This run uses the ASAP7 PDK with modified .lib files. The gates' delay, capacitance and power values were changed, so the results differ from those of the original ASAP7. The other PDK files (.lef, .gds, wire RC) are unchanged.

**src/rtl/reset_sequencer.sv**
```systemverilog
// Staged reset sequencer.
// Asserts every per-domain active-low reset asynchronously while the external
// reset is high or the PLL is unlocked. Releases them synchronously: first the
// synchroniser, then a hold time, then one output per gap. A software request
// restarts the hold/release sequence without touching the synchroniser.
module reset_sequencer #(
  parameter int SYNC_STAGES = 2,
  parameter int NUM_OUTPUTS = 3,
  parameter int HOLD_CYCLES = 16,
  parameter int STAGE_GAP   = 4
) (
  input  logic                   clock,
  input  logic                   reset,
  input  logic                   lock,
  input  logic                   sw_reset,
  output logic [NUM_OUTPUTS-1:0] reset_n_out,
  output logic                   ready
);

  localparam int MAXC = (HOLD_CYCLES > STAGE_GAP) ? HOLD_CYCLES : STAGE_GAP;
  localparam int CW   = $clog2(MAXC + 1);
  localparam int IW   = (NUM_OUTPUTS > 1) ? $clog2(NUM_OUTPUTS) : 1;

  localparam logic [CW-1:0] HOLD_LAST = CW'(HOLD_CYCLES - 1);
  localparam logic [CW-1:0] GAP_LAST  = CW'(STAGE_GAP - 1);
  localparam logic [IW-1:0] IDX_LAST  = IW'(NUM_OUTPUTS - 1);

  typedef enum logic [1:0] {
    ST_ASSERT,
    ST_HOLD,
    ST_RELEASE,
    ST_RUN
  } state_t;

  logic                   clr;
  logic [SYNC_STAGES-1:0] sync_q, sync_d;
  logic                   sync_go;
  state_t                 state_q, state_d;
  logic [CW-1:0]          cnt_q, cnt_d;
  logic [IW-1:0]          idx_q, idx_d;
  logic [NUM_OUTPUTS-1:0] out_q, out_d;
  logic                   rdy_q, rdy_d;

  // Clear is asserted by external reset or by loss of PLL lock.
  assign clr = reset | ~lock;

  // The FSM leaves ASSERT on the very edge the last synchroniser stage rises,
  // so the launch condition is taken from the stage feeding it.
  assign sync_d  = {sync_q[SYNC_STAGES-2:0], 1'b1};
  assign sync_go = sync_q[SYNC_STAGES-2] & ~sync_q[SYNC_STAGES-1];

  // Synchroniser shift chain, cleared asynchronously.
  always_ff @(posedge clock or posedge clr) begin
    if (clr) sync_q <= '0;
    else     sync_q <= sync_d;
  end

  // FSM, counters and registered outputs, cleared asynchronously.
  always_ff @(posedge clock or posedge clr) begin
    if (clr) begin
      state_q <= ST_ASSERT;
      cnt_q   <= '0;
      idx_q   <= '0;
      out_q   <= '0;
      rdy_q   <= 1'b0;
    end else begin
      state_q <= state_d;
      cnt_q   <= cnt_d;
      idx_q   <= idx_d;
      out_q   <= out_d;
      rdy_q   <= rdy_d;
    end
  end

  // Next-state logic: hold timing, staged release, soft-reset override.
  always_comb begin
    state_d = state_q;
    cnt_d   = cnt_q;
    idx_d   = idx_q;
    out_d   = out_q;
    rdy_d   = rdy_q;
    unique case (state_q)
      ST_ASSERT: begin
        out_d = '0;
        rdy_d = 1'b0;
        if (sync_go) begin
          state_d = ST_HOLD;
          cnt_d   = '0;
        end
      end
      ST_HOLD: begin
        if (cnt_q == HOLD_LAST) begin
          out_d[0] = 1'b1;
          cnt_d    = '0;
          idx_d    = IW'(1);
          if (NUM_OUTPUTS == 1) begin
            state_d = ST_RUN;
            rdy_d   = 1'b1;
          end else begin
            state_d = ST_RELEASE;
          end
        end else begin
          cnt_d = cnt_q + CW'(1);
        end
      end
      ST_RELEASE: begin
        if (cnt_q == GAP_LAST) begin
          out_d = out_q | (NUM_OUTPUTS'(1) << idx_q);
          cnt_d = '0;
          if (idx_q == IDX_LAST) begin
            state_d = ST_RUN;
            rdy_d   = 1'b1;
          end else begin
            idx_d = idx_q + IW'(1);
          end
        end else begin
          cnt_d = cnt_q + CW'(1);
        end
      end
      ST_RUN: begin
        out_d = '1;
        rdy_d = 1'b1;
      end
      default: state_d = ST_ASSERT;
    endcase
    // Soft reset wins over any sequencing step once the synchroniser is done.
    if (sw_reset && (state_q != ST_ASSERT)) begin
      state_d = ST_HOLD;
      cnt_d   = '0;
      idx_d   = '0;
      out_d   = '0;
      rdy_d   = 1'b0;
    end
  end

  assign reset_n_out = out_q;
  assign ready       = rdy_q;

endmodule

```
**config.mk**
```make
export PLATFORM = asap7
export DESIGN_NAME = reset_sequencer
export DESIGN_NICKNAME = d
export VERILOG_FILES = /design/src/rtl/reset_sequencer.sv
export SDC_FILE = /design/constraint.sdc
export NUM_CORES = 1
export LEC_CHECK = 0
export BUFFER_PORTS_ARGS = -buffer_cell BUFx2_ASAP7_75t_R
export CORE_UTILIZATION = 50
export CORNER = TC
export DETAILED_ROUTE_END_ITERATION = 7
export GPL_TIMING_DRIVEN = 0
export PLACE_DENSITY = 0.67
export SLEW_MARGIN = 30
export SYNTH_ARGS = -nofsm -noshare
export SYNTH_HDL_FRONTEND = slang
export SYNTH_SLANG_ARGS = --single-unit
export TC_NLDM_LIB_FILES = /design/modified/asap7sc7p5t_AO_RVT_TT_nldm_211120.lib /design/modified/asap7sc7p5t_INVBUF_RVT_TT_nldm_220122.lib /design/modified/asap7sc7p5t_OA_RVT_TT_nldm_211120.lib /design/modified/asap7sc7p5t_SIMPLE_RVT_TT_nldm_211120.lib /design/modified/asap7sc7p5t_SEQ_RVT_TT_nldm_220123.lib
```
**constraint.sdc**
```tcl
# times in ps, capacitances in fF
create_clock -name clock -period 650 [get_ports clock]
set_input_delay 97.5 -clock clock [delete_from_list [all_inputs] [get_ports clock]]
set_output_delay 97.5 -clock clock [all_outputs]
set_load 5 [all_outputs]
```
**asap7_excerpts/config.mk**
```make
# From asap7/config.mk (excerpt)
# A value set with ?= is a default, which the design's own settings replace.
export DONT_USE_CELLS          = *x1p*_ASAP7* *xp*_ASAP7*
export DONT_USE_CELLS          += SDF* ICG*
export IO_PLACER_H             ?= M4
export IO_PLACER_V             ?= M5
export MIN_ROUTING_LAYER       ?= M2
export MIN_CLK_ROUTING_LAYER   ?= M4
export MAX_ROUTING_LAYER       ?= M7
```
**asap7_excerpts/tech.lef**
```lef
# From asap7/lef/asap7_tech_1x_201209.lef (excerpt)
LAYER M2
  TYPE ROUTING ;
  DIRECTION HORIZONTAL ;
  WIDTH 0.018 ;
  PITCH 0.045 0.036 ;
END M2
LAYER M3
  TYPE ROUTING ;
  DIRECTION VERTICAL ;
  PITCH 0.036 ;
  WIDTH 0.018 ;
END M3
LAYER M4
  TYPE ROUTING ;
  DIRECTION HORIZONTAL ;
  PITCH 0.048 ;
  WIDTH 0.024 ;
END M4
LAYER M5
  TYPE ROUTING ;
  DIRECTION VERTICAL ;
  PITCH 0.048 ;
  WIDTH 0.024 ;
END M5
LAYER M6
  TYPE ROUTING ;
  DIRECTION HORIZONTAL ;
  PITCH 0.064 ;
  WIDTH 0.032 ;
END M6
LAYER M7
  TYPE ROUTING ;
  DIRECTION VERTICAL ;
  PITCH 0.064 ;
  WIDTH 0.032 ;
  TYPE ROUTING ;
  DIRECTION VERTICAL ;
END M7
# From asap7/lef/asap7sc7p5t_28_R_1x_220121a.lef (excerpt)
SITE asap7sc7p5t
  CLASS CORE ;
  SIZE 0.054 BY 0.270 ;
END asap7sc7p5t
```
**asap7_excerpts/setRC.tcl**
```tcl
# From asap7/setRC.tcl (excerpt)
# Resistance in kohm and capacitance in fF, per um of wire. Final timing uses extracted values instead.
set_layer_rc -layer M2 -resistance 4.62311E-02 -capacitance 1.84542E-01
set_layer_rc -layer M3 -resistance 3.63251E-02 -capacitance 1.53955E-01
set_layer_rc -layer M4 -resistance 2.03083E-02 -capacitance 1.89434E-01
set_layer_rc -layer M5 -resistance 1.93005E-02 -capacitance 1.71593E-01
set_layer_rc -layer M6 -resistance 1.18619E-02 -capacitance 1.76146E-01
set_layer_rc -layer M7 -resistance 1.25311E-02 -capacitance 1.47030E-01
set_wire_rc -signal -resistance 3.23151E-02 -capacitance 1.73323E-01
set_wire_rc -clock -resistance 5.13971E-02 -capacitance 1.44549E-01
```
**asap7_excerpts/modified/cells.lib**
```liberty
/* modified .lib (not the original values) */
/* An excerpt, not the whole library; the values are the modified ones that the flow read. It holds,
   for a selection of cell families, the type with the most instances after synthesis of run 1. It
   also covers part of the worst setup path after layout of run 1. Some of that path's arcs have
   their delay table, with only the index points near the path's slews and loads. Where several
   tables fit an arc's edges, the slowest sets its delay; tables that set no delay on this path are
   left out. Further tables are examples, with their first few index points only. Units and nominal
   conditions, the same in each file, are given once. Other cells, attributes and tables are
   omitted. */
/* /design/modified/asap7sc7p5t_AO_RVT_TT_nldm_211120.lib (modified) */
library (asap7sc7p5t_AO_RVT_TT_nldm_211120) {
  delay_model : table_lookup;
  capacitive_load_unit (1,ff);
  leakage_power_unit : "1pW";
  time_unit : "1ps";
  voltage_unit : "1V";
  input_threshold_pct_fall : 50;
  input_threshold_pct_rise : 50;
  nom_voltage : 0.7;
  output_threshold_pct_fall : 50;
  output_threshold_pct_rise : 50;
  slew_lower_threshold_pct_fall : 10;
  slew_lower_threshold_pct_rise : 10;
  slew_upper_threshold_pct_fall : 90;
  slew_upper_threshold_pct_rise : 90;
  lu_table_template (delay_template_7x7_x1) {
    variable_1 : input_net_transition;
    variable_2 : total_output_net_capacitance;
  }
  power_lut_template (power_template_7x7_x1) {
    variable_1 : input_transition_time;
    variable_2 : total_output_net_capacitance;
  }
  cell (AO21x1_ASAP7_75t_R) {
    area : 0.08748;
    leakage_power () {
      value : 60.6665;
    }
    pin (Y) {
      direction : output;
      function : "(A1 * A2) + (B)";
      timing () {
        related_pin : "A1";
        timing_sense : positive_unate;
        timing_type : combinational;
        cell_rise (delay_template_7x7_x1) {
          index_1 ("5, 10, 20");
          index_2 ("0.72, 1.44, 2.88");
          values ( \
            "13.6311, 16.3065, 21.1681", \
            "14.5368, 17.211, 22.068", \
            "16.2006, 18.8775, 23.7445" \
          );
        }
      }
      internal_power () {
        related_pin : "B";
        when : "(!A1 * !A2)";
        rise_power (power_template_7x7_x1) {
          index_1 ("5, 10");
          index_2 ("0.72, 1.44");
          values ( \
            "0.0737826, 0.076742", \
            "0.0707458, 0.073538" \
          );
        }
      }
    }
    pin (A1) {
      direction : input;
      capacitance : 0.67835;
      rise_capacitance : 0.67835;
      fall_capacitance : 0.667924;
    }
    pin (A2) {
      direction : input;
      capacitance : 0.695424;
      rise_capacitance : 0.695424;
      fall_capacitance : 0.694924;
    }
    pin (B) {
      direction : input;
      capacitance : 0.696299;
      rise_capacitance : 0.688702;
      fall_capacitance : 0.696299;
    }
  }
}
/* /design/modified/asap7sc7p5t_INVBUF_RVT_TT_nldm_220122.lib (modified) */
library (asap7sc7p5t_INVBUF_RVT_TT_nldm_211120) {
  lu_table_template (delay_template_7x7_x1) {
    variable_1 : input_net_transition;
    variable_2 : total_output_net_capacitance;
  }
  power_lut_template (power_template_7x7_x1) {
    variable_1 : input_transition_time;
    variable_2 : total_output_net_capacitance;
  }
  cell (BUFx2_ASAP7_75t_R) {
    area : 0.0729;
    leakage_power () {
      value : 70.9415;
    }
    pin (Y) {
      direction : output;
      function : "A";
      timing () {
        related_pin : "A";
        timing_sense : positive_unate;
        timing_type : combinational;
        cell_rise (delay_template_7x7_x1) {
          index_1 ("5, 10, 20");
          index_2 ("1.44, 2.88");
          values ( \
            "15.9394, 19.0601", \
            "17.6125, 20.6677", \
            "20.6532, 23.729" \
          );
        }
      }
    }
    pin (A) {
      direction : input;
      capacitance : 0.496879;
      rise_capacitance : 0.496879;
      fall_capacitance : 0.496834;
    }
  }
  cell (INVx1_ASAP7_75t_R) {
    area : 0.04374;
    leakage_power () {
      value : 28.6489;
    }
    pin (Y) {
      direction : output;
      function : "!A";
      timing () {
        related_pin : "A";
        timing_sense : negative_unate;
        timing_type : combinational;
        cell_rise (delay_template_7x7_x1) {
          index_1 ("5, 10");
          index_2 ("0.72, 1.44");
          values ( \
            "6.14736, 8.75871", \
            "7.74243, 10.3382" \
          );
        }
      }
      internal_power () {
        related_pin : "A";
        rise_power (power_template_7x7_x1) {
          index_1 ("5, 10, 20");
          index_2 ("0.72, 1.44");
          values ( \
            "0.0838874, 0.0860823", \
            "0.0802035, 0.0822742", \
            "0.0789118, 0.0802208" \
          );
        }
      }
    }
    pin (A) {
      direction : input;
      capacitance : 0.626127;
      rise_capacitance : 0.626127;
      fall_capacitance : 0.625843;
    }
  }
}
/* /design/modified/asap7sc7p5t_OA_RVT_TT_nldm_211120.lib (modified) */
library (asap7sc7p5t_OA_RVT_TT_nldm_211120) {
  lu_table_template (delay_template_7x7_x1) {
    variable_1 : input_net_transition;
    variable_2 : total_output_net_capacitance;
  }
  cell (OA211x2_ASAP7_75t_R) {
    area : 0.11664;
    pin (Y) {
      direction : output;
      function : "(A1 * B * C) + (A2 * B * C)";
      timing () {
        related_pin : "C";
        timing_sense : positive_unate;
        timing_type : combinational;
        when : "(A1 * A2 * B)";
        cell_fall (delay_template_7x7_x1) {
          index_1 ("20, 40");
          index_2 ("1.44, 2.88, 5.76, 11.52");
          values ( \
            "50.1038, 54.9519, 62.5801, 75.4105", \
            "59.2311, 64.0721, 71.747, 84.5941" \
          );
        }
      }
    }
    pin (A1) {
      direction : input;
      capacitance : 0.473449;
      rise_capacitance : 0.468629;
      fall_capacitance : 0.473449;
    }
    pin (A2) {
      direction : input;
      capacitance : 0.501401;
      rise_capacitance : 0.501151;
      fall_capacitance : 0.501401;
    }
    pin (B) {
      direction : input;
      capacitance : 0.381998;
      rise_capacitance : 0.381998;
      fall_capacitance : 0.375923;
    }
    pin (C) {
      direction : input;
      capacitance : 0.39232;
      rise_capacitance : 0.39232;
      fall_capacitance : 0.38398;
    }
  }
  cell (OA21x2_ASAP7_75t_R) {
    area : 0.10206;
    leakage_power () {
      value : 115.584;
    }
    pin (Y) {
      direction : output;
      function : "(A1 * B) + (A2 * B)";
    }
    pin (A1) {
      direction : input;
      capacitance : 0.538043;
      rise_capacitance : 0.530731;
      fall_capacitance : 0.538043;
    }
    pin (A2) {
      direction : input;
      capacitance : 0.567344;
      rise_capacitance : 0.566406;
      fall_capacitance : 0.567344;
    }
    pin (B) {
      direction : input;
      capacitance : 0.555474;
      rise_capacitance : 0.555474;
      fall_capacitance : 0.548158;
    }
  }
}
/* /design/modified/asap7sc7p5t_SIMPLE_RVT_TT_nldm_211120.lib (modified) */
library (asap7sc7p5t_SIMPLE_RVT_TT_nldm_211120) {
  lu_table_template (delay_template_7x7_x1) {
    variable_1 : input_net_transition;
    variable_2 : total_output_net_capacitance;
  }
  cell (AND2x2_ASAP7_75t_R) {
    area : 0.08748;
    leakage_power () {
      value : 71.8973;
    }
    pin (Y) {
      direction : output;
      function : "(A * B)";
    }
    pin (A) {
      direction : input;
      capacitance : 0.521992;
      rise_capacitance : 0.521992;
      fall_capacitance : 0.507711;
    }
    pin (B) {
      direction : input;
      capacitance : 0.568428;
      rise_capacitance : 0.568107;
      fall_capacitance : 0.568428;
    }
  }
  cell (AND3x1_ASAP7_75t_R) {
    area : 0.08748;
    pin (Y) {
      direction : output;
      function : "(A * B * C)";
      timing () {
        related_pin : "C";
        timing_sense : positive_unate;
        timing_type : combinational;
        cell_fall (delay_template_7x7_x1) {
          index_1 ("20, 40, 80, 160");
          index_2 ("2.88, 5.76");
          values ( \
            "33.4567, 44.7392", \
            "40.2697, 51.5891", \
            "49.4723, 60.8251", \
            "62.1026, 73.5961" \
          );
        }
      }
    }
    pin (A) {
      direction : input;
      capacitance : 0.636935;
      rise_capacitance : 0.63623;
      fall_capacitance : 0.636935;
    }
    pin (B) {
      direction : input;
      capacitance : 0.597256;
      rise_capacitance : 0.597256;
      fall_capacitance : 0.584389;
    }
    pin (C) {
      direction : input;
      capacitance : 0.596473;
      rise_capacitance : 0.596473;
      fall_capacitance : 0.582419;
    }
  }
  cell (NAND2x1_ASAP7_75t_R) {
    area : 0.08748;
    leakage_power () {
      value : 77.5502;
    }
    pin (Y) {
      direction : output;
      function : "(!A) + (!B)";
    }
    pin (A) {
      direction : input;
      capacitance : 0.950576;
      rise_capacitance : 0.950576;
      fall_capacitance : 0.915812;
    }
    pin (B) {
      direction : input;
      capacitance : 0.950718;
      rise_capacitance : 0.949289;
      fall_capacitance : 0.950718;
    }
  }
  cell (NAND3x1_ASAP7_75t_R) {
    area : 0.16038;
    pin (Y) {
      direction : output;
      function : "(!A) + (!B) + (!C)";
      timing () {
        related_pin : "C";
        timing_sense : negative_unate;
        timing_type : combinational;
        cell_rise (delay_template_7x7_x1) {
          index_1 ("20, 40");
          index_2 ("0.72, 1.44");
          values ( \
            "19.0907, 21.96", \
            "25.8248, 29.205" \
          );
        }
      }
    }
    pin (A) {
      direction : input;
      capacitance : 1.24184;
      rise_capacitance : 1.24079;
      fall_capacitance : 1.24184;
    }
    pin (B) {
      direction : input;
      capacitance : 1.20992;
      rise_capacitance : 1.20992;
      fall_capacitance : 1.15888;
    }
    pin (C) {
      direction : input;
      capacitance : 1.15968;
      rise_capacitance : 1.15968;
      fall_capacitance : 1.10383;
    }
  }
  cell (NOR2x1_ASAP7_75t_R) {
    area : 0.08748;
    leakage_power () {
      value : 38.5695;
    }
    pin (Y) {
      direction : output;
      function : "(!A * !B)";
      timing () {
        related_pin : "A";
        timing_sense : negative_unate;
        timing_type : combinational;
        cell_rise (delay_template_7x7_x1) {
          index_1 ("5, 10");
          index_2 ("0.72, 1.44");
          values ( \
            "9.4011, 12.243", \
            "10.9242, 13.7885" \
          );
        }
      }
    }
    pin (A) {
      direction : input;
      capacitance : 1.19162;
      rise_capacitance : 1.14685;
      fall_capacitance : 1.19162;
    }
    pin (B) {
      direction : input;
      capacitance : 1.21044;
      rise_capacitance : 1.21044;
      fall_capacitance : 1.2075;
    }
  }
  cell (OR2x2_ASAP7_75t_R) {
    area : 0.08748;
    leakage_power () {
      value : 84.1042;
    }
    pin (Y) {
      direction : output;
      function : "(A) + (B)";
    }
    pin (A) {
      direction : input;
      capacitance : 0.552322;
      rise_capacitance : 0.540049;
      fall_capacitance : 0.552322;
    }
    pin (B) {
      direction : input;
      capacitance : 0.567633;
      rise_capacitance : 0.567633;
      fall_capacitance : 0.566319;
    }
  }
  cell (OR4x1_ASAP7_75t_R) {
    area : 0.10206;
    pin (Y) {
      direction : output;
      function : "(A) + (B) + (C) + (D)";
      timing () {
        related_pin : "D";
        timing_sense : positive_unate;
        timing_type : combinational;
        cell_fall (delay_template_7x7_x1) {
          index_1 ("10, 20, 40");
          index_2 ("0.72, 1.44");
          values ( \
            "56.1501, 62.1968", \
            "58.928, 65.0059", \
            "64.0122, 70.0723" \
          );
        }
      }
    }
    pin (A) {
      direction : input;
      capacitance : 0.649831;
      rise_capacitance : 0.649831;
      fall_capacitance : 0.645823;
    }
    pin (B) {
      direction : input;
      capacitance : 0.601522;
      rise_capacitance : 0.589771;
      fall_capacitance : 0.601522;
    }
    pin (C) {
      direction : input;
      capacitance : 0.597077;
      rise_capacitance : 0.585362;
      fall_capacitance : 0.597077;
    }
    pin (D) {
      direction : input;
      capacitance : 0.618283;
      rise_capacitance : 0.604723;
      fall_capacitance : 0.618283;
    }
  }
  cell (TIEHIx1_ASAP7_75t_R) {
    area : 0.04374;
    leakage_power () {
      value : 0.508563;
    }
    pin (H) {
      direction : output;
      function : "1";
    }
  }
  cell (XNOR2x1_ASAP7_75t_R) {
    area : 0.17496;
    leakage_power () {
      value : 148.703;
    }
    pin (Y) {
      direction : output;
      function : "(A * B) + (!A * !B)";
      timing () {
        related_pin : "A";
        timing_sense : positive_unate;
        timing_type : combinational;
        when : "B";
        cell_rise (delay_template_7x7_x1) {
          index_1 ("5, 10");
          index_2 ("0.72, 1.44");
          values ( \
            "27.4468, 30.541", \
            "29.4909, 32.449" \
          );
        }
      }
    }
    pin (A) {
      direction : input;
      capacitance : 1.33721;
      rise_capacitance : 1.308;
      fall_capacitance : 1.33721;
    }
    pin (B) {
      direction : input;
      capacitance : 1.33439;
      rise_capacitance : 1.32479;
      fall_capacitance : 1.33439;
    }
  }
}
/* /design/modified/asap7sc7p5t_SEQ_RVT_TT_nldm_220123.lib (modified) */
library (asap7sc7p5t_SEQ_RVT_TT_nldm_220123) {
  lu_table_template (delay_template_7x7) {
    variable_1 : input_net_transition;
    variable_2 : total_output_net_capacitance;
  }
  power_lut_template (passive_power_template_7x1) {
    variable_1 : input_transition_time;
  }
  cell (DFFASRHQNx1_ASAP7_75t_R) {
    area : 0.37908;
    leakage_power () {
      value : 155.82;
    }
    pin (QN) {
      direction : output;
      function : "IQN";
      timing () {
        related_pin : "CLK";
        timing_sense : non_unate;
        timing_type : rising_edge;
        cell_fall (delay_template_7x7) {
          index_1 ("20, 40");
          index_2 ("2.88, 5.76");
          values ( \
            "57.845, 68.5902", \
            "62.3791, 73.1275" \
          );
        }
      }
    }
    pin (CLK) {
      direction : input;
      capacitance : 0.393464;
      rise_capacitance : 0.393464;
      fall_capacitance : 0.391932;
      internal_power () {
        when : "(!D * !RESETN * !SETN * !QN)";
        rise_power (passive_power_template_7x1) {
          index_1 ("5, 10");
          values ( \
            "0.168219, 0.166388" \
          );
        }
      }
    }
    pin (D) {
      direction : input;
      capacitance : 0.477427;
      rise_capacitance : 0.477427;
      fall_capacitance : 0.474942;
    }
    pin (RESETN) {
      direction : input;
      capacitance : 0.628821;
      rise_capacitance : 0.628821;
      fall_capacitance : 0.626725;
    }
    pin (SETN) {
      direction : input;
      capacitance : 0.917532;
      rise_capacitance : 0.915654;
      fall_capacitance : 0.917532;
    }
    ff (IQN,IQNN) {
      clear : "!SETN";
      clocked_on : "CLK";
      next_state : "!D";
      preset : "!RESETN";
    }
  }
}
```
Results with the modified .lib:
-- Cells and area after synthesis of run 1, for the excerpt's cell types
- instances and area (library cell ; count ; total area (um2)):
    DFFASRHQNx1 ; 15 ; 5.686
    INVx1 ; 15 ; 0.656
    AO21x1 ; 7 ; 0.612
    OA21x2 ; 6 ; 0.612
    NAND2x1 ; 6 ; 0.525
    NOR2x1 ; 5 ; 0.437
    OA211x2 ; 4 ; 0.467
    AND2x2 ; 4 ; 0.350
    AND3x1 ; 4 ; 0.350
    OR2x2 ; 4 ; 0.350
    OR4x1 ; 3 ; 0.306
    BUFx2 ; 3 ; 0.219
    NAND3x1 ; 2 ; 0.321
    XNOR2x1 ; 1 ; 0.175
    TIEHIx1 ; 1 ; 0.044
    types not in the excerpt (16) ; 24 ; 3.295
    all cells ; 104 ; 14.405

-- Worst setup path after layout of run 1, arc by arc
With extracted wires. A load is pins plus wire; the timer also models wire resistance, so a delay can differ from the table's value at that load.
- path type: flip-flop to flip-flop
- clock arrival at the launching flip-flop: 38.4 ps
- arc by arc (library cell ; arc ; edge in and out ; input wire delay (ps) ; slew at the input (ps) ; load capacitance (fF) ; arc delay (ps) ; output arrival (ps)):
    DFFASRHQNx1 ; CLK -> QN ; rise -> fall ; 0.0 ; 22.4 ; 4.67 ; 64.9 ; 103.2
    AND3x1 ; C -> Y ; fall -> fall ; 0.2 ; 42.0 ; 3.02 ; 41.1 ; 144.6
    OA211x2 ; C -> Y ; fall -> fall ; 0.3 ; 29.5 ; 3.55 ; 60.9 ; 205.8
    OR4x1 ; D -> Y ; fall -> fall ; 0.6 ; 27.6 ; 1.31 ; 65.8 ; 272.1
    NAND3x1 ; C -> Y ; fall -> rise ; 0.1 ; 27.7 ; 0.71 ; 21.6 ; 293.9
- arrival time: 293.9 ps
- data required time: 673.2 ps
- path slack: 379.3 ps

Results with the modified .lib:
==> flow_summary.yaml, run 1 <==
grt:
  grt-ovfl-total: 0
  grt.total_usage_pct: 6.06
  grt_pass1_vias: 917
  grt_pass1_wl_um: 401
  grt_max_degree: 16
synthesis:
  ys.flop_type: "DFFASRHQNx1"
  synth_seq_cells: 15
  synth-xor-area-share_pct: 1.21
  synth_seq_area_share_pct: 39.5
  synthesis.area_um2: 14.4
  synth_comb_area_leader: "compound AO/OA/AOI/OAI gates"
  synthArstFlopShare_pct: 100
  avgSynthCellArea_um2: 0.139
  yosys.area.top_type_share_pct: 39.5
  synthAdderAreaFrac_pct: 0
  synthTopCellsByCount: "DFFASRHQNx1, INVx1, AO21x1, NAND2x1, OA21x2"
  synth_warnings: 1
  synth_largest_area_cell: "DFFASRHQNx1"
  synth-compound-area-share_pct: 25.9
  yosys.area_share.simple_pct: 23.6
  synthCells: 104
  yosys-top-cells-area: "DFFASRHQNx1, INVx1, AO21x1"
  synth_cell_types: 31
sta:
  slew_headroom_pct: 77.7
  worstMarginPinSlew_ps: 71.4
  setup-violations-final: 0
  rsz0062_at_grt: "false"
  hold_viol: 0
  min_period_ps: 271
  finClkSkew_ps: 2.64
  max_freq_ghz: 3.69
  final.setup.tns_ps: 0
  slew_viol_final: 0
  post-route-period-util_pct: 41.7
finish:
  final_area_um2: 16.9
  nNetsFinal: 134
  fill_cells: 162
  ff_latch_area_um2: 5.69
  drive_gt1_share_pct: 32.6
  areaGrowthSynthToFinish_pct: 17.3
  final_util_pct: 62.2
  multiInputGateArea_um2: 7.30
  diodes: 0
critical_path:
  slowest_delay_ps: 66
  r2r_slack_ps: 379
  cp-end-kind: "flip-flop"
  worstPathArrival_ps: 294
  worstPathMaxFanout: 5
  crit_type: "flip-flop to flip-flop"
  worstPathCellList: "AND3x1, OA211x2, OR4x1, NAND3x1"
  crit_slowest_cell: "OR4x1"
  start_kind: "flip-flop"
  required_ps: 673
routing:
  wl_um: 237
  via_per_inst: 6.02
  drt_iter0_drc: 20
  avgRoutedWirePerCell_um: 1.42
  antenna_left: 0
  first_pass_iters: 3
  via_count: 1005
  drc: 0
clock_network:
  cts_buffer_depth: 2
  cts_resized: 0
  cts_inserted_buffers: 3
  clockRootBuffer: "BUFx2"
  clk_latency_ps: 38
  cts_tree: "done"
  clk_pin_slew_worst_paths_ps: 22
  holdBufCountCts: 0
  h-tree-depth: 1
  cts.sinks: 15
  post-cts-setup-buffer-count: 0
floorplan:
  die_h_um: 7.37
  start_util_pct: 53.1
  die_area_um2: 54.3
  die_x_um: 7.37
  io_pins: 8
  core_area_um2: 27.1
  rows: 19
power_and_ir_drop:
  peakVddDrop_v: 0.00224
  power_density_nw_per_um2: 5020
  leakage_nw: 6.63
worst_hold_path:
  hp-class: "flip-flop to flip-flop"
placed_design:
  placed_area_um2: 16.6
  io_buffers: 6
  place_hpwl_um: 184
  gp_congestion: 0.482
run:
  maxCapViolations: 0
status:
  status: "completed"
## critical path: cells and delay by family (launching register included)
family | cells | cell delay, ps
AO/OA/AOI/OAI | 1 | 61
flip-flops | 1 | 65
AND/OR/NAND/NOR | 3 | 129
## layout by cell type, fill, tap and decap left out, types with 2 or more instances in the layout
master	n
OR2x2	4
OR2x6	2
AND2x2	4
BUFx2	13
INVx1	15
AOI21x1	5
OR4x1	3
TIEHIx1	16
OA211x2	4
DFFASRHQNx1	15
NAND3x1	2
OAI22x1	2
AND3x1	4
NOR2x1	5
BUFx6f	2
OA21x2	6
NAND2x1	6
AO21x1	7
OR3x1	2
## power by group
group	total (W)	switching, W	internal, W
clock	0.0000140	0.00000761	0.00000638
combinational	0.0000493	0.0000310	0.0000183
sequential	0.0000215	0.00000388	0.0000176
## registers in the layout (all words and copies together) (netlist names)
name / cells
cnt_q: 5
sync_q: 2
state_q: 2
ready: 1
reset_n_out: 3
idx_q: 2
## cell families (layout without fill, tap and decap cells)
kind of cell	Yosys count	after routing
simple gates	34	34
compound gates	31	31
xor+xnor	1	1
flops	15	15
other cells	1	16
buf+inv	22	32
## worst paths after layout
path,start,to,cells after the start
worst max-delay path,cnt_q[3],cnt_q[1],4
worst min-delay path,sync_q[0],sync_q[1],1
worst max register to register,cnt_q[3],cnt_q[1],4
worst min register to register,sync_q[0],sync_q[1],1
max in group asynchronous,reset,cnt_q[1],3
min in group asynchronous,lock,reset_n_out[2],2
## metrics by stage
stage,cells,setup WS [ps],total power [W],hold slack (ps)
after floorplan,119,361,0.0000643,39.0
after global placement,163,347,0.0000705,40.1
after detailed placement,163,346,0.0000709,40.6
after CTS,167,381,0.0000849,39.9
after global routing,167,374,0.0000885,42.8
final,167,379,0.0000848,39.6
## metal layers
metal / wire (µm) / GRT usage (%) / share of wire, % / vias to the layer above
M1: - / - / - / 390
M2: 88 / 13.3 / 37 / 550
M3: 122 / 12.4 / 51 / 56
M4: 21 / 1.45 / 8.9 / 9
M5: 5 / 2.39 / 2.1 / 0
M6: 0 / 0 / 0 / 0
M7: 0 / 0 / 0 / -
## area by class of cell
| cell class | count | area share (%) |
|---|---|---|
| multi-input cells | 66 | 43.2 |
| flip-flops and latches | 15 | 33.6 |
| inverters | 15 | 3.88 |
| clock buffers | 4 | 1.73 |
| well taps | 38 | 6.56 |
| tie cells | 16 | 4.14 |
| repair buffers | 6 | 2.59 |
| plain buffers | 7 | 4.23 |
Note: power is estimated with default switching activity, not from simulation.
==> run 2, diff against run 1 <==
- ABC_AREA: unset -> 1
- PLACE_DENSITY: 0.67 -> 0.7
- clock period: 650 -> 220 ps (I/O delays scaled with it)
Results with the modified .lib:
==> flow_summary.yaml, run 2 <==
clock_network:
  cts_buffer_depth: 2
  h-tree-depth: 1
  clk_pin_slew_worst_paths_ps: 23
  cts_resized: 0
  holdBufCountCts: 0
  cts.sinks: 15
  clockRootBuffer: "BUFx2"
  cts_inserted_buffers: 3
  clk_latency_ps: 38
  cts_tree: "done"
routing:
  wl_m2_um: 82
  drt_iter0_drc: 17
  first_pass_iters: 3
  drc: 0
  via_per_inst: 4.99
  wl_m3_um: 105
  wl_um: 206
  avgRoutedWirePerCell_um: 1.18
  via_count: 869
  antenna_left: 0
  m4_wirelength_um: 14
floorplan:
  rows: 19
  io_pins: 8
  start_util_pct: 52.3
  die_area_um2: 53.7
  die_x_um: 7.33
  die_h_um: 7.33
  core_area_um2: 27.1
synthesis:
  yosys.area.top_type_share_pct: 40.1
  yosys-top-cells-area: "DFFASRHQNx1, AOI21x1, NAND2x1"
  synth_seq_area_share_pct: 40.1
  synthCells: 109
  synthesis.area_um2: 14.2
  synth_cell_types: 22
  synthArstFlopShare_pct: 100
  avgSynthCellArea_um2: 0.130
  synthTopCellsByCount: "INVx1, NAND2x1, AOI21x1, DFFASRHQNx1, NOR2x1"
  yosys.cell_count.top_type: "INVx1"
  synth_seq_cells: 15
  synth_warnings: 1
  ys.flop_type: "DFFASRHQNx1"
  synth_largest_area_cell: "DFFASRHQNx1"
critical_path:
  crit_buf_inv: 1
  worstPathArrival_ps: 240
  r2r_slack_ps: 7
  required_ps: 247
  slowest_delay_ps: 48
  worstPathCellList: "BUFx6f, NOR2x2, NAND2x2, AOI21x1, AOI21x1, NAND3x1, NAND2x1"
  crit_type: "flip-flop to flip-flop"
  cp_top_family: "simple AND/OR/NAND/NOR gates"
  start_kind: "flip-flop"
  crit_top_cell: "AOI21x1"
  cp-end-kind: "flip-flop"
  crit_slowest_cell: "DFFASRHQNx1"
  worstPathMaxFanout: 8
finish:
  drive_gt1_share_pct: 19.1
  final_cells: 174
  areaGrowthSynthToFinish_pct: 19.2
  final_cell_mix: "INVx1, NAND2x1, TIEHIx1, AOI21x1, DFFASRHQNx1"
  multiInputGateArea_um2: 6.84
  diodes: 0
  final_util_pct: 62.3
  largest_reg_flops: 5
  nNetsFinal: 141
  fill_cells: 147
  layout_commonest_cell: "INVx1"
  ff_latch_area_um2: 5.69
  largest_register: "cnt_q"
power_and_ir_drop:
  peakVddDrop_v: 0.00856
  finalPower_w: 0.000378
  leakage_nw: 5.85
  power_density_nw_per_um2: 22300
sta:
  finClkSkew_ps: 2.92
  hold_slack_ps: 24.5
  slew_viol_final: 0
  slew_headroom_pct: 67.0
  worstMarginPinSlew_ps: 106
  hold_viol: 0
  max_freq_ghz: 4.70
  min_period_ps: 213
  setup-violations-final: 0
  post-route-period-util_pct: 96.8
  rsz0062_at_grt: "false"
worst_hold_path:
  hp-class: "input port to async pin"
grt:
  grt_pass1_wl_um: 360
  grt-ovfl-total: 0
  grt.total_usage_pct: 5.46
  grt_pass1_vias: 820
  grt_max_degree: 16
run:
  maxCapViolations: 0
placed_design:
  place_hpwl_um: 160
  io_buffers: 6
  gp_congestion: 0.459
  dp_cells: 168
status:
  status: "completed"
-- run 2: per-stage QoR --
stage	area, µm²	TNS [ps]	setup slack (ps)
after floorplan	14.8	0	8.87
after global placement	16.4	-23.2	-6.75
after detailed placement	16.4	-29.3	-7.77
after CTS	16.8	0	6.78
after global routing	16.9	0	0.0967
final	16.9	0	7.12
-- run 2: worst paths after layout --
kind	startpoint	to	depth (start not counted)
max	state_q[1]	idx_q[1]	7
min	reset	ready	2
max reg2reg	state_q[1]	idx_q[1]	7
min reg2reg	sync_q[0]	sync_q[1]	1
max in group asynchronous	lock	sync_q[1]	3
min in group clock	sw_reset	ready	4
-- run 2: layout make-up --
| cell class | count | area share, % |
|---|---|---|
| plain buffers | 4 | 2.67 |
| clock buffers | 4 | 1.72 |
| inverters | 26 | 6.90 |
| multi-input cells | 63 | 40.4 |
| flip-flops and latches | 15 | 33.6 |
| well taps | 38 | 6.55 |
| tie cells | 16 | 4.14 |
| repair buffers | 8 | 3.97 |
-- run 2: worst register-to-register path, delay by kind of cell (launching register included) --
family          cells  stage delay, ps
simple gates        4              72
buf+inv             1              20
compound gates      2              60
flops               1              48
-- run 2: per-layer routing --
layer	part of all wire (%)	GRT usage, %	up-vias
M1	-	-	371
M2	40	12.8	468
M3	51	10.3	25
M4	6.8	1.69	5
M5	1.5	2.14	0
M6	0	0	0
M7	0	0	-
-- run 2: logic make-up after synthesis --
| family | after synthesis | synth area share (%) |
|---|---|---|
| simple gates | 34 | 24.4 |
| other cells | 1 | 0.308 |
| compound gates | 28 | 22.7 |
| xor+xnor | 1 | 1.13 |
| buf+inv | 30 | 11.4 |
| flops | 15 | 40.1 |
-- run 2: power by group --
group	leakage (nW)	switching [W]	internal, W
clock network	0.142	0.0000227	0.0000189
registers	1.21	0.0000220	0.0000635
logic	4.50	0.000173	0.0000779
-- run 2: timing repair --
item,CTS,global route
pin swaps,1,3
endpoints found under the setup margin,5,4
setup buffers,1,1
==> run 3, diff against run 2 <==
--- a/config.mk
+++ b/config.mk
@@ -7,10 +7,10 @@
 export LEC_CHECK = 0
 export ABC_AREA = 1
-export BUFFER_PORTS_ARGS = -buffer_cell BUFx2_ASAP7_75t_R
 export CORE_UTILIZATION = 50
 export CORNER = TC
 export DETAILED_ROUTE_END_ITERATION = 7
+export DONT_BUFFER_PORTS = 1
 export GPL_TIMING_DRIVEN = 0
-export PLACE_DENSITY = 0.7
+export PLACE_DENSITY = 0.67
 export SLEW_MARGIN = 30
 export SYNTH_ARGS = -nofsm -noshare
==> constraint.sdc (replaced) <==
# times in ps, capacitances in fF
create_clock -name clock -period 220 [get_ports clock]
set_input_delay 44 -clock clock [delete_from_list [all_inputs] [get_ports clock]]
set_output_delay 44 -clock clock [all_outputs]
set_load 5 [all_outputs]
Results with the modified .lib:
==> flow_summary.yaml, run 3 (synthesis results as in run 2) <==
routing:
  m4_wirelength_um: 17
  drt_iter0_drc: 8
  wl_m2_um: 79
  antenna_left: 0
  via_count: 861
  avgRoutedWirePerCell_um: 1.16
  via_per_inst: 5.04
  drc: 0
  first_pass_iters: 2
  wl_um: 199
  wl_m3_um: 99
floorplan:
  die_h_um: 7.33
  die_area_um2: 53.7
  io_pins: 8
  die_x_um: 7.33
  rows: 19
  core_area_um2: 27.1
  start_util_pct: 52.3
critical_path:
  cp-end-kind: "flip-flop"
  worstPathMaxFanout: 5
  worstPathArrival_ps: 237
  start_kind: "flip-flop"
  slowest_delay_ps: 49
  required_ps: 245
  cp_top_family: "compound AO/OA/AOI/OAI gates"
  crit_buf_inv: 3
  worstPathCellList: "BUFx6f, INVx1, NAND2x1, INVx2, AOI21x1, AOI21x1, NAND2x1, AO21x2"
  crit_type: "flip-flop to flip-flop"
  crit_slowest_cell: "DFFASRHQNx1"
run:
  maxCapViolations: 0
clock_network:
  h-tree-depth: 1
  clockRootBuffer: "BUFx2"
  cts_buffer_depth: 2
  clk_pin_slew_worst_paths_ps: 23
  holdBufCountCts: 0
  cts_tree: "done"
  cts_inserted_buffers: 3
  clk_latency_ps: 38
  cts.sinks: 15
sta:
  final.setup.tns_ps: 0
  hold_slack_ps: 18.7
  finalWorstSetupSlack_ps: 7.93
  worstMarginPinSlew_ps: 105
  min_period_ps: 212
  max_freq_ghz: 4.72
  hold_viol: 0
  finClkSkew_ps: 2.51
  setup-violations-final: 0
  post-route-period-util_pct: 96.4
  slew_viol_final: 0
  slew_headroom_pct: 67.2
worst_hold_path:
  hp-class: "input port to async pin"
grt:
  grt_pass1_wl_um: 345
  grt_max_degree: 16
  grt-ovfl-total: 0
  grt.total_usage_pct: 5.17
  grt_pass1_vias: 810
power_and_ir_drop:
  power_density_nw_per_um2: 22200
  peakVddDrop_v: 0.00975
  leakage_nw: 5.87
placed_design:
  placed_area_um2: 16.0
  io_buffers: 0
  gp_congestion: 0.466
  dp_cells: 162
  place_ws_ps: -6.60
  place_hpwl_um: 154
status:
  status: "completed"
finish:
  ff_latch_area_um2: 5.69
  largest_register: "cnt_q"
  nNetsFinal: 138
  drive_gt1_share_pct: 17.3
  areaGrowthSynthToFinish_pct: 18.0
  largest_reg_flops: 5
  final_cells: 171
  diodes: 0
  layout_commonest_cell: "INVx1"
  multiInputGateArea_um2: 6.84
  fill_cells: 155
  final_area_um2: 16.7
  final_cell_mix: "INVx1, NAND2x1, TIEHIx1, AOI21x1, DFFASRHQNx1"
==> run 3: worst register-to-register path, stage by stage (launching register included) <==
cell and delay (ps):
DFFASRHQNx1 49, BUFx6f 21, INVx1 9, NAND2x1 18, INVx2 15, AOI21x1 27, AOI21x1 25, NAND2x1 19
AO21x2 18
==> run 3: final cells by class <==
type,instances,share of cell area (%)
inverters,26,6.97
clock buffers,4,1.74
plain buffers,4,2.70
repair buffers,5,2.96
tie cells,16,4.18
flip-flops and latches,15,34.0
well taps,38,6.62
multi-input cells,63,40.9
==> run 3: path summary, 6_finish.rpt <==
kind                             from             end  slack, ps  cells after the start
setup / recovery           state_q[1]      state_q[0]          8                      8
hold / removal                  reset  reset_n_out[1]         19                      1
setup reg to reg           state_q[1]      state_q[0]          8                      8
hold reg to reg             sync_q[0]       sync_q[1]         40                      1
max in group asynchronous        lock       sync_q[1]        174                      2
min in group clock          sync_q[0]       sync_q[1]         40                      1
==> run 3: through the flow <==
stage	util [%]	power [W]
after floorplan	-	0.000298
after global placement	58.8	0.000316
after detailed placement	58.8	0.000317
after CTS	60.7	0.000370
after global routing	61.7	0.000392
final	61.7	0.000372
==> run 3: metal layers <==
metal / global-route usage [%] / share of wire [%] / vias to the layer above
M2: 11.5 / 40 / 458
M3: 10.5 / 50 / 34
M7: 0 / 0 / -
M5: 1.23 / 1.0 / 0
M1: - / - / 365
M4: 2.01 / 8.5 / 4
M6: 0 / 0 / 0
==> run 3: power breakdown <==
| group | internal, W | switching [W] |
|---|---|---|
| Combinational | 0.0000739 | 0.000171 |
| Clock | 0.0000189 | 0.0000227 |
| Sequential | 0.0000635 | 0.0000217 |
==> run 3: repair_timing <==
action	in CTS	in global routing
pin swaps	1	6
setup endpoints to repair	5	4
resized for setup	0	0
setup buffers	2	3
